## src/rtl/timer_capture.sv

```systemverilog
// timer_capture: free-running timebase with synchronized edge capture into a timestamp FIFO.
// Optional glitch filter on the synchronized input is enabled by defining TIMER_CAPTURE_FILTER_EN.
module timer_capture #(
  parameter int CNT_W = 32,
  parameter int DEPTH = 4
) (
  input  logic                   clk,
  input  logic                   rst,
  input  logic                   i_cap_en,
  input  logic [1:0]             i_cap_edge_sel,
  input  logic                   i_cap_clr_on_cap,
  input  logic                   i_cap_sig,
  input  logic                   i_cap_ready,
  input  logic                   i_ovr_clr,
  output logic [CNT_W-1:0]       o_cap_value,
  output logic                   o_cap_valid,
  output logic [$clog2(DEPTH):0] o_cap_level,
  output logic                   o_cap_overrun,
  output logic [CNT_W-1:0]       o_cnt_value
);

  localparam int AW    = $clog2(DEPTH);
  localparam int LVL_W = AW + 1;

  localparam logic [1:0] SEL_RISE = 2'b00;
  localparam logic [1:0] SEL_FALL = 2'b01;
  localparam logic [1:0] SEL_BOTH = 2'b10;

  logic             sync1_q, sync2_q, hist_q;
  logic             sig_lvl;
  logic             rise, fall, edge_hit;
  logic [2:0]       arm_q, arm_d;
  logic             armed;
  logic             cap_evt_q, cap_evt_d;

  logic             push, pop, push_ok, full;
  logic [CNT_W-1:0] cnt_q, cnt_d;
  logic [CNT_W-1:0] mem_q [DEPTH];
  logic [AW-1:0]    wr_ptr_q, wr_ptr_d;
  logic [AW-1:0]    rd_ptr_q, rd_ptr_d;
  logic [LVL_W-1:0] level_q, level_d;
  logic             ovr_q, ovr_d;

`ifdef TIMER_CAPTURE_FILTER_EN
  // Level follows the synchronized input only once three consecutive samples agree.
  localparam logic [2:0] ARM_CYC = 3'd5;

  logic samp_a_q, samp_b_q;

  always_comb begin
    sig_lvl = hist_q;
    if ((sync2_q == samp_a_q) && (samp_a_q == samp_b_q)) begin
      sig_lvl = sync2_q;
    end
  end

  always_ff @(posedge clk) begin
    if (rst) begin
      samp_a_q <= 1'b0;
      samp_b_q <= 1'b0;
    end else begin
      samp_a_q <= sync2_q;
      samp_b_q <= samp_a_q;
    end
  end
`else
  localparam logic [2:0] ARM_CYC = 3'd3;

  assign sig_lvl = sync2_q;
`endif

  // Edges are masked until the input path has refilled after reset, so a level
  // held through reset is not mistaken for a fresh transition.
  always_comb begin
    rise     = sig_lvl & ~hist_q;
    fall     = ~sig_lvl & hist_q;
    edge_hit = 1'b0;
    case (i_cap_edge_sel)
      SEL_RISE: edge_hit = rise;
      SEL_FALL: edge_hit = fall;
      SEL_BOTH: edge_hit = rise | fall;
      default:  edge_hit = 1'b0;
    endcase
    armed     = (arm_q == ARM_CYC);
    arm_d     = armed ? arm_q : arm_q + 3'd1;
    cap_evt_d = edge_hit & armed;
  end

  always_ff @(posedge clk) begin
    if (rst) begin
      sync1_q   <= 1'b0;
      sync2_q   <= 1'b0;
      hist_q    <= 1'b0;
      arm_q     <= 3'd0;
      cap_evt_q <= 1'b0;
    end else begin
      sync1_q   <= i_cap_sig;
      sync2_q   <= sync1_q;
      hist_q    <= sig_lvl;
      arm_q     <= arm_d;
      cap_evt_q <= cap_evt_d;
    end
  end

  // A capture into a full FIFO is accepted only when the head leaves on the same edge.
  always_comb begin
    full     = (level_q == LVL_W'(DEPTH));
    push     = cap_evt_q & i_cap_en;
    pop      = (level_q != '0) & i_cap_ready;
    push_ok  = push & (~full | pop);

    wr_ptr_d = push_ok ? wr_ptr_q + 1'b1 : wr_ptr_q;
    rd_ptr_d = pop ? rd_ptr_q + 1'b1 : rd_ptr_q;

    level_d  = level_q;
    if (push_ok && !pop) begin
      level_d = level_q + 1'b1;
    end else if (pop && !push_ok) begin
      level_d = level_q - 1'b1;
    end

    ovr_d = ovr_q;
    if (i_ovr_clr) begin
      ovr_d = 1'b0;
    end
    if (push && !push_ok) begin
      ovr_d = 1'b1;
    end

    if (!i_cap_en) begin
      cnt_d = '0;
    end else if (push && i_cap_clr_on_cap) begin
      cnt_d = CNT_W'(1);
    end else begin
      cnt_d = cnt_q + 1'b1;
    end
  end

  always_ff @(posedge clk) begin
    if (rst) begin
      cnt_q    <= '0;
      wr_ptr_q <= '0;
      rd_ptr_q <= '0;
      level_q  <= '0;
      ovr_q    <= 1'b0;
    end else begin
      cnt_q    <= cnt_d;
      wr_ptr_q <= wr_ptr_d;
      rd_ptr_q <= rd_ptr_d;
      level_q  <= level_d;
      ovr_q    <= ovr_d;
    end
  end

  always_ff @(posedge clk) begin
    if (push_ok) begin
      mem_q[wr_ptr_q] <= cnt_q;
    end
  end

  assign o_cap_valid   = (level_q != '0);
  assign o_cap_value   = o_cap_valid ? mem_q[rd_ptr_q] : '0;
  assign o_cap_level   = level_q;
  assign o_cap_overrun = ovr_q;
  assign o_cnt_value   = cnt_q;

endmodule
```

## config.mk

```make
export PLATFORM = ihp-sg13g2
export DESIGN_NAME = timer_capture
export DESIGN_NICKNAME = d
export VERILOG_FILES = /design/src/rtl/timer_capture.sv
export SDC_FILE = /design/constraint.sdc
export NUM_CORES = 1
export LEC_CHECK = 0
export BUFFER_PORTS_ARGS = -buffer_cell sg13g2_buf_2
export CORE_AREA = 20 20 205 208
export CTS_CLUSTER_DIAMETER = 150
export DETAILED_ROUTE_END_ITERATION = 6
export DIE_AREA = 0 0 225 228
export HOLD_SLACK_MARGIN = 0.1
export PLACE_DENSITY = 0.72
export REMOVE_ABC_BUFFERS = 1
export SLEW_MARGIN = 20
export SYNTH_ARGS = -nofsm -noshare
export SYNTH_HDL_FRONTEND = slang
export SYNTH_SLANG_ARGS = --single-unit
```

## constraint.sdc

```tcl
create_clock -name clk -period 2.4 [get_ports clk]
set_clock_uncertainty 0.15 [all_clocks]
set_input_delay 0.72 -clock clk [delete_from_list [all_inputs] [get_ports clk]]
set_output_delay 0.72 -clock clk [all_outputs]
set_load 0.005 [all_outputs]
```

==> results of run 1 <==
==> sequential cells by signal, summed over array words and instances (netlist names), named ones only <==
register       cells
wr_ptr_q           2
sync1_q            1
cap_evt_q          1
o_cap_level        3
o_cnt_value       32
rd_ptr_q           2
mem_q            128
sig_lvl            1
hist_q             1
o_cap_overrun      1
arm_q              3
==> timing repair <==
item,in CTS,in global routing
endpoints found under the hold margin,0,0
endpoints found under the setup margin,0,2
gates resized for setup,0,1
==> routing by layer <==
metal / global-route usage / vias up / share of wire
Metal5: 0 / - / 0
Metal2: 0.1578 / 2170 / 0.55
Metal1: - / 2819 / -
Metal4: 0 / 0 / 0.0034
Metal3: 0.1088 / 24 / 0.45
==> logic make-up after synthesis <==
group | share of synthesized area
other | 0.0004770
DFF | 0.5699
xor gates and xnor gates | 0.03244
and+or+nand+nor | 0.09648
muxes | 0.2285
buffers and inverters | 0.05796
AOI/OAI and AO/OA | 0.01419
==> area by class of cell <==
cell class              instances  area [sq um]  area share
inverters                       6         32.66    0.001759
flip-flops and latches        177          8671      0.4671
tie cells                     177          1285     0.06919
repair buffers                150          1337     0.07203
clock inverters                15         81.65    0.004398
multi-input cells             377          5654      0.3045
clock buffers                  49          1504     0.08102
==> cell usage in the layout (no fill, tap or decap) <==
cell type / instances
buf_2: 84
nand3b_1: 3
nand2b_1: 4
mux2_2: 4
a21oi_2: 1
o21ai_1: 11
buf_4: 11
buf_1: 54
nor4_1: 3
or2_1: 2
and3_1: 3
dfrbpq_1: 177
nor4_2: 1
nor3_1: 7
nand2_1: 22
a21oi_1: 7
nor2b_1: 41
a21o_1: 1
buf_16: 16
and4_2: 1
nand4_1: 14
a22oi_1: 1
nor3_2: 1
xor2_1: 21
buf_8: 34
and4_1: 1
xnor2_1: 13
tiehi: 177
mux2_1: 120
mux4_1: 32
inv_1: 21
and2_1: 6
a221oi_1: 1
nor2_1: 42
or2_2: 1
nand3_1: 13
==> power by group through the flow <==
stage                     Combinational (mW)  Sequential, mW  Clock (mW)
final                                 0.0640            4.01        2.94
after CTS                             0.0596            4.00        2.98
after detailed placement              0.0596            4.04           0
after global routing                  0.0747            4.00        3.10
after global placement                0.0592            4.04           0
after floorplan                       0.0415            4.04           0
==> worst max-delay path by stage <==
stage | startpoint | endpoint | slack (ps)
6_report | register | o_cap_value[4] | 120
4_1_cts | register | o_cap_value[29] | 50
3_5_place_dp | i_cap_en | mem_q[0][11]$_DFFE_PP_ | 240
2_1_floorplan | i_cap_en | mem_q[2][15]$_DFFE_PP_ | -280
5_1_grt | o_cap_level[2]$_SDFFE_PP0P_ | o_cap_value[14] | 2
3_3_place_gp | i_cap_en | mem_q[0][11]$_DFFE_PP_ | 310
==> stage by stage <==
stage	power (mW)	instance area [sq um]	cells	hold WS (ps)
floorplan	4.082	15640	737	93.16
global placement	4.099	16970	887	100.6
detailed placement	4.100	16970	887	100.2
CTS	7.046	18560	951	108.8
global route	7.180	18560	951	118.3
finish	7.012	18560	951	106.8
==> impl_metrics.json, run 1 <==
{
  "finalSetupTns_ps": 0,
  "seq_area_frac_synth": 0.5699,
  "num_io_pins": 78,
  "cp.buffers_inverters": 3,
  "cts.clk_slew.worst_paths_ps": 30,
  "power.switching_uw": 998.4,
  "netlist_instances": 633,
  "leakage_dissipation_nw": 1100,
  "internal-power_mw": 6.013,
  "detailroute.via_count": 5013,
  "grt_setup_unrepaired": "no",
  "cp_data_required_time_ps": 1530,
  "slew_headroom": 0.8634,
  "run_status": "finished with violations",
  "min_delay_worst_endpoint": "sig_lvl$_SDFF_PP0_",
  "worst-path-stages": 5,
  "power_density_nw_per_um2": 377.7,
  "detail_route.vias_per_cell": 5.271,
  "fp.dieH_microns": 228,
  "timing.hold.worst.start": "sync1_q$_SDFF_PP0_",
  "timing_worst_slew_pin_value_ps": 342.5,
  "area_of_the_placeable_core_sq_um": 34230,
  "first_pass_iters": 4,
  "post-route-drc-count": 0,
  "gp_congestion": 0.5117,
  "cts.root.buffer_cell": "buf_8",
  "ys_dominant_reg_cell": "dfrbpq_1",
  "avgRoutedWirePerCell_microns": 25.90,
  "first_iter_violations": 179,
  "setup_viol_count_final": 0,
  "cts_tree": "built",
  "min_path_type": "reg2reg",
  "yosysWarningCount": 1,
  "grt_start_max_net_pins": 17,
  "wl_metal2_microns": 13440,
  "cp_data_arrival_time_ps": 1410,
  "areaGrowthSynthToFinish_pct": 22.03,
  "yosys.cell_count.top_type": "dfrbpq_1",
  "antenna_found_initial": 0,
  "type_of_destination_of_the_critical_path": "primary output",
  "tapcell.inserted": 0,
  "cts.htree.levels": 5,
  "largest_cells_by_area_after_synthesis": "dfrbpq_1, mux2_1, mux4_1",
  "timing.reg2reg.setup_slack_ps": 680,
  "timing.critical_path.fanout_max": 7,
  "total_congestion_overflow": 0,
  "crit_chain": "buf_4 > buf_1 > mux4_1 > nor2b_1 > buf_2",
  "post_cts_setup_repair_buffer_count": 0,
  "clock_latency_ps": 370,
  "regToRegStartpoint": "o_cnt_value[3]$_SDFF_PP0_",
  "grt_pass1_wl_microns": 38320,
  "power.share.switching": 0.1424,
  "layout.filler_cells": 1779,
  "pwr-share-comb": 0.009,
  "setup_slack_ps": 121.7,
  "maximum_achievable_frequency_mhz": 438.9,
  "final_layout_size_suffix_gt1_frac": 0.1619,
  "total_routing_usage_reported_by_global_routing": 0.06528,
  "post-place-ws_ps": 243.7,
  "cts_made_buffers": 49,
  "seqPwrFrac": 0.571,
  "cp_top_family": "buffers and inverters",
  "timing.hold.worst_path_depth": 1,
  "dr_wl_metal4_microns": 83,
  "design.die.area_sq_um": 51300,
  "start_util": 0.4445,
  "netlist.area_leader.share": 0.5699,
  "failing_checks": "fanout limit",
  "worstSetupStartpointType": "register",
  "post_synthesis_mean_instance_area_sq_um": 24.03,
  "yosys.area.top_type": "dfrbpq_1",
  "grt_pass1_vias": 5530,
  "timing.reg2reg.worst_path_depth": 7,
  "timing.setup.critical_path_class": "reg2out",
  "num_antenna_cells": 0,
  "route.metal3.wl_microns": 11120,
  "hpwlAfterDp_microns": 18720,
  "ys_types": 35,
  "final_net_count": 947,
  "postRouteWirelength_microns": 24630,
  "report.final.slew_viol_count": 0,
  "r2r-end": "o_cnt_value[15]$_SDFF_PP0_",
  "maxCapViolCount": 0,
  "clock_power_share": 0.420,
  "power.ir.vdd_worst_mv": 7.570,
  "die_w_microns": 225,
  "std_cell_rows": 49,
  "timing.final.hold_violations": 0,
  "final.min_clock_period_ps": 2278,
  "critical-path-slowest-cell": "mux4_1",
  "postSynthRegisterBits": 177,
  "maximum_buffer_depth_of_the_clock_tree": 3,
  "slowest_delay_ps": 290,
  "placement.io_buffers": 77,
  "synth_commonest_cells": "dfrbpq_1, mux2_1, nor2_1",
  "final_util": 0.5424,
  "cts_num_sinks": 177,
  "synthesized_cell_area_sq_um": 15210,
  "fanout_violations": 1,
  "ctsHoldBuffers": 0,
  "final.period_utilization": 0.9493,
  "remaining_antenna_violation_count": 0
}
Note: power is estimated with default switching activity, not from simulation.
==> inputs of run 2 (changes only) <==
- CELL_PAD_IN_SITES_DETAIL_PLACEMENT: default -> 1
- CELL_PAD_IN_SITES_GLOBAL_PLACEMENT: default -> 2
- PLACE_DENSITY: 0.72 -> 0.9
==> run 2 against run 1 <==
The run still ends with fanout limit unresolved. Global-route usage rose by 0.96 points. Setup slack improved by 2.3 ps. Register-to-register slack got worse by 60 ps. Cell area fell by 0.47%. Sequential power barely moved. Total power rose by 0.51%. Largest power group unchanged.
==> impl_metrics.json, run 2 (synthesized netlist as in run 1, its figures left out) <==
{
  "tapcell.inserted": 0,
  "holdWs_ps": 114.8,
  "cp_data_arrival_time_ps": 1410,
  "crit_top_cell": "buf_2",
  "dr_wl_metal4_microns": 310,
  "final_cell_mix": "dfrbpq_1, tiehi, mux2_1",
  "layout.cells.non_filler": 945,
  "die_w_microns": 225,
  "detail_route.vias_per_cell": 5.602,
  "cts_resized": 1,
  "num_antenna_cells": 0,
  "gp_congestion": 0.5122,
  "timing.hold.worst_path_depth": 1,
  "first_iter_violations": 183,
  "critical-path-slowest-cell": "dfrbpq_1",
  "cts_tree": "built",
  "final.period_utilization": 0.9483,
  "grt_pass1_wl_microns": 44220,
  "timing.hold.worst.start": "sync1_q$_SDFF_PP0_",
  "std_cell_rows": 49,
  "post-place-ws_ps": 241.8,
  "final_area_sq_um": 18480,
  "slowest_delay_ps": 350,
  "min_delay_worst_endpoint": "sig_lvl$_SDFF_PP0_",
  "failing_checks": "fanout limit",
  "areaGrowthSynthToFinish_pct": 21.45,
  "post_cts_setup_repair_buffer_count": 0,
  "total_routing_usage_reported_by_global_routing": 0.07484,
  "cts.clk_slew.worst_paths_ps": 30,
  "wl_metal2_microns": 16370,
  "dp_cells": 881,
  "maximum_achievable_frequency_mhz": 439.4,
  "fp.dieH_microns": 228,
  "cts.htree.levels": 5,
  "clock_power_share": 0.422,
  "grt_pass1_vias": 6021,
  "post-route-drc-count": 0,
  "grt_setup_unrepaired": "no",
  "power.share.switching": 0.1466,
  "timing.critical_path.fanout_max": 8,
  "final.min_clock_period_ps": 2276,
  "power.switching_mw": 1.033,
  "timing.final.hold_violations": 0,
  "maxCapViolCount": 0,
  "final_net_count": 941,
  "grt_start_max_net_pins": 17,
  "internal-power_mw": 6.013,
  "design.die.area_sq_um": 51300,
  "start_util": 0.4445,
  "min_path_type": "reg2reg",
  "seqPwrFrac": 0.568,
  "slew_headroom": 0.8344,
  "cts_made_buffers": 49,
  "area_of_the_placeable_core_sq_um": 34230,
  "ctsHoldBuffers": 0,
  "num_io_pins": 78,
  "placement.io_buffers": 77,
  "worstSetupStartpointType": "register",
  "run_status": "finished with violations",
  "hpwlAfterDp_microns": 21210,
  "layout.filler_cells": 2085,
  "antenna_found_initial": 0,
  "placed_instance_area_sq_um": 16880,
  "power_density_nw_per_um2": 381.4,
  "r2r-end": "o_cnt_value[15]$_SDFF_PP0_",
  "topRoutingLayerUsed": "Metal4",
  "clock_latency_ps": 370,
  "avgRoutedWirePerCell_microns": 29.81,
  "cts.root.buffer_cell": "buf_8",
  "crit_chain": "buf_2 > buf_8 > mux4_1 > nor2b_1 > buf_2",
  "timing_worst_slew_pin_value_ps": 415.2,
  "maximum_buffer_depth_of_the_clock_tree": 3,
  "detailroute.via_count": 5294,
  "fanout_violations": 1,
  "type_of_destination_of_the_critical_path": "primary output",
  "regToRegStartpoint": "o_cnt_value[2]$_SDFF_PP0_",
  "timing.reg2reg.worst_path_depth": 7,
  "setup_viol_count_final": 0,
  "setup_slack_ps": 124.1,
  "remaining_antenna_violation_count": 0,
  "postRouteWirelength_microns": 28170,
  "total_congestion_overflow": 0,
  "timing.setup.critical_path_class": "reg2out",
  "leakage_dissipation_nw": 1013,
  "largest_register": "mem_q",
  "route.metal3.wl_microns": 11500,
  "report.final.slew_viol_count": 0,
  "pwr-share-comb": 0.010,
  "power.ir.vdd_worst_mv": 4.868,
  "first_pass_iters": 5,
  "timing.reg2reg.setup_slack_ps": 620,
  "final_layout_size_suffix_gt1_frac": 0.1630,
  "cts_num_sinks": 177,
  "largest_register_ffs": 128,
  "cp_data_required_time_ps": 1530
}
run 2: routing by layer:
layer / vias up / track usage
Metal1: 2802 / -
Metal2: 2447 / 0.2003
Metal3: 45 / 0.1099
Metal4: 0 / 0
Metal5: - / 0
run 2: how the worst max path moves through the flow:
stage | startpoint | cells past startpoint | slack, ps | endpoint
final | register | 5 | 120 | o_cap_value[12]
after global routing | register | 5 | 10 | o_cap_value[12]
after CTS | register | 4 | 40 | o_cap_value[7]
after detailed placement | i_cap_en | 7 | 240 | mem_q[1][27]$_DFFE_PP_
after global placement | i_cap_en | 8 | 290 | mem_q[0][30]$_DFFE_PP_
after floorplan | i_cap_en | 4 | -280 | mem_q[2][15]$_DFFE_PP_
run 2: area by class of cell:
| cell class | count | area, sq um | area share |
|---|---|---|---|
| tie cells | 177 | 1285 | 0.06952 |
| clock inverters | 15 | 81.65 | 0.004419 |
| flip-flops and latches | 177 | 8671 | 0.4693 |
| multi-input cells | 377 | 5654 | 0.3060 |
| inverters | 6 | 32.66 | 0.001767 |
| clock buffers | 49 | 1504 | 0.08140 |
| repair buffers | 144 | 1250 | 0.06766 |
run 2: power groups by stage:
stage          combinational (mW)  sequential (mW)  clock (mW)
6_report                   0.0684             4.01        2.97
4_1_cts                    0.0614             4.00        3.00
3_5_place_dp               0.0611             4.04           0
2_1_floorplan              0.0415             4.04           0
5_1_grt                    0.0791             4.00        3.14
3_3_place_gp               0.0588             4.04           0
run 2: stage by stage:
stage | total power, mW | utilization | setup TNS (ps)
3_5_place_dp | 4.102 | 0.4933 | 0
2_1_floorplan | 4.082 | - | -14740
5_1_grt | 7.221 | 0.5398 | 0
3_3_place_gp | 4.099 | 0.4933 | 0
6_report | 7.048 | 0.5398 | 0
4_1_cts | 7.063 | 0.5397 | 0
run 2: critical path, delay by kind of cell (launching register included):
family	cells	cell delay, ps
buf+inv	3	450
flops	1	350
mux	1	150
simple gates	1	80
==> inputs of run 3 (changes only) <==
- CTS_BUF_LIST: default -> sg13g2_buf_8
==> run 3 against run 2 <==
The flow still finishes with violations (fanout limit). Worst hold slack about the same. Non-clock buffer count unchanged. Setup slack better by 11 ps. Highest routed layer unchanged. Flip-flop and latch count did not move. First-iteration DRC count increased by 0.55%. Largest cell class unchanged. Count of clock-buffer cells in the layout unchanged. Global-route usage is 0.073 points lower. Critical path type unchanged.
==> impl_metrics.json, run 3 (synthesized netlist as in run 1, its figures left out) <==
{
  "setup_viol_count_final": 0,
  "cts.clk_slew.worst_paths_ps": 30,
  "maximum_buffer_depth_of_the_clock_tree": 3,
  "cp_data_arrival_time_ps": 1390,
  "timing.reg2reg.worst_path_depth": 7,
  "gp_congestion": 0.5122,
  "std_cell_rows": 49,
  "remaining_antenna_violation_count": 0,
  "post-route-drc-count": 0,
  "largest_register_ffs": 128,
  "setup_slack_ps": 135.3,
  "report.final.slew_viol_count": 0,
  "placement.io_buffers": 77,
  "timing_worst_slew_pin_value_ps": 413.4,
  "fanout_violations": 1,
  "postRouteWirelength_microns": 27980,
  "dr_wl_metal4_microns": 123,
  "final_net_count": 941,
  "r2r-end": "o_cnt_value[15]$_SDFF_PP0_",
  "maxCapViolCount": 0,
  "clock_latency_ps": 310,
  "antenna_found_initial": 0,
  "area_of_the_placeable_core_sq_um": 34230,
  "cts.root.buffer_cell": "buf_8",
  "worstSetupStartpointType": "register",
  "area_taken_by_flip_flops_and_latches_sq_um": 8671,
  "power_density_nw_per_um2": 357.7,
  "detailroute.via_count": 5315,
  "detail_route.vias_per_cell": 5.624,
  "timing.setup.critical_path_class": "reg2out",
  "min_path_type": "reg2reg",
  "fp.dieH_microns": 228,
  "cts_num_sinks": 177,
  "timing.reg2reg.setup_slack_ps": 620,
  "power.ir.vdd_worst_mv": 4.824,
  "post_cts_setup_repair_buffer_count": 0,
  "run_status": "finished with violations",
  "start_util": 0.4445,
  "slew_headroom": 0.8351,
  "placed_instance_area_sq_um": 16880,
  "type_of_destination_of_the_critical_path": "primary output",
  "die_w_microns": 225,
  "timing.critical_path.fanout_max": 8,
  "multi_input_comb_area_sq_um": 5654,
  "timing.final.hold_violations": 0,
  "first_pass_iters": 4,
  "cts.htree.levels": 5,
  "grt_setup_unrepaired": "no",
  "failing_checks": "fanout limit",
  "regToRegStartpoint": "o_cnt_value[2]$_SDFF_PP0_",
  "grt_pass1_vias": 6026,
  "final_layout_size_suffix_gt1_frac": 0.1598,
  "total_routing_usage_reported_by_global_routing": 0.07411,
  "leakage_dissipation_nw": 1027,
  "first_iter_violations": 184,
  "grt_pass1_wl_microns": 43780,
  "tapcell.inserted": 0,
  "min_delay_worst_endpoint": "sig_lvl$_SDFF_PP0_",
  "layout.filler_cells": 2103,
  "cts_made_buffers": 49,
  "ctsHoldBuffers": 0,
  "final_util": 0.5295,
  "timing.hold.worst_path_depth": 1,
  "post-place-ws_ps": 241.8,
  "finalSetupTns_ps": 0,
  "wl_metal2_microns": 16390,
  "final_cell_mix": "dfrbpq_1, tiehi, mux2_1",
  "hpwlAfterDp_microns": 21210,
  "total_congestion_overflow": 0,
  "design.die.area_sq_um": 51300,
  "timing.hold.worst.start": "sync1_q$_SDFF_PP0_",
  "cp_data_required_time_ps": 1530,
  "final_area_sq_um": 18120,
  "num_antenna_cells": 0,
  "route.metal3.wl_microns": 11470,
  "avgRoutedWirePerCell_microns": 29.61,
  "areaGrowthSynthToFinish_pct": 19.13,
  "maximum_achievable_frequency_mhz": 441.6,
  "num_io_pins": 78,
  "grt_start_max_net_pins": 17,
  "cts_tree": "built",
  "largest_register": "mem_q",
  "final.min_clock_period_ps": 2265,
  "final.period_utilization": 0.9436
}
[run 3: cell count changes in the layout (fill, tap and decap cells not counted)]
cell / before / now
buf_1: 48 / 51
buf_16: 16 / 0
buf_2: 92 / 89
buf_8: 34 / 50
[run 3: power by group]
part           total, mW  internal, mW  switching [mW]
combinational     0.0682        0.0151          0.0530
clock               2.41          1.51           0.895
sequential          4.01          4.00         0.00345
[run 3: stage by stage]
stage               hold slack (ps)  power (mW)  std cells
finish                        114.8       6.482        945
detailed placement            108.0       4.102        881
global placement              103.2       4.099        881
floorplan                     93.16       4.082        737
CTS                           117.3       6.496        945
global route                  127.0       6.653        945
[run 3: cell type report]
| cell class | instances | area share |
|---|---|---|
| sequential | 177 | 0.4784 |
| multi-input combinational | 377 | 0.3119 |
| tie | 177 | 0.07088 |
| timing repair buffer | 144 | 0.06868 |
| clock buffer | 49 | 0.06377 |
| clock inverter | 15 | 0.004505 |
| inverter | 6 | 0.001802 |
[run 3: timing repair]
item | in CTS | in global routing
setup endpoints to repair | 0 | 8
gates resized for setup | 0 | 1
endpoints found under the hold margin | 0 | 0
[run 3: critical path, cell delays in order (launching register included)]
cell and delay [ps]:
dfrbpq_1 210, buf_1 360, mux4_1 340, nor2b_1 90, buf_2 90
[run 3: layer usage]
metal / track usage / part of all wire
Metal3: 0.1092 / 0.41
Metal5: 0 / 0
Metal4: 0.0005190 / 0.0044
Metal2: 0.1973 / 0.59
[run 3: worst max path at each step]
stage / to / slack, ps / depth (start not counted)
floorplan: mem_q[2][15]$_DFFE_PP_ / -280 / 4
global placement: mem_q[0][30]$_DFFE_PP_ / 290 / 8
detailed placement: mem_q[1][27]$_DFFE_PP_ / 240 / 7
global route: o_cap_value[7] / 20 / 4
CTS: o_cap_value[29] / 40 / 5
finish: o_cap_value[7] / 140 / 4
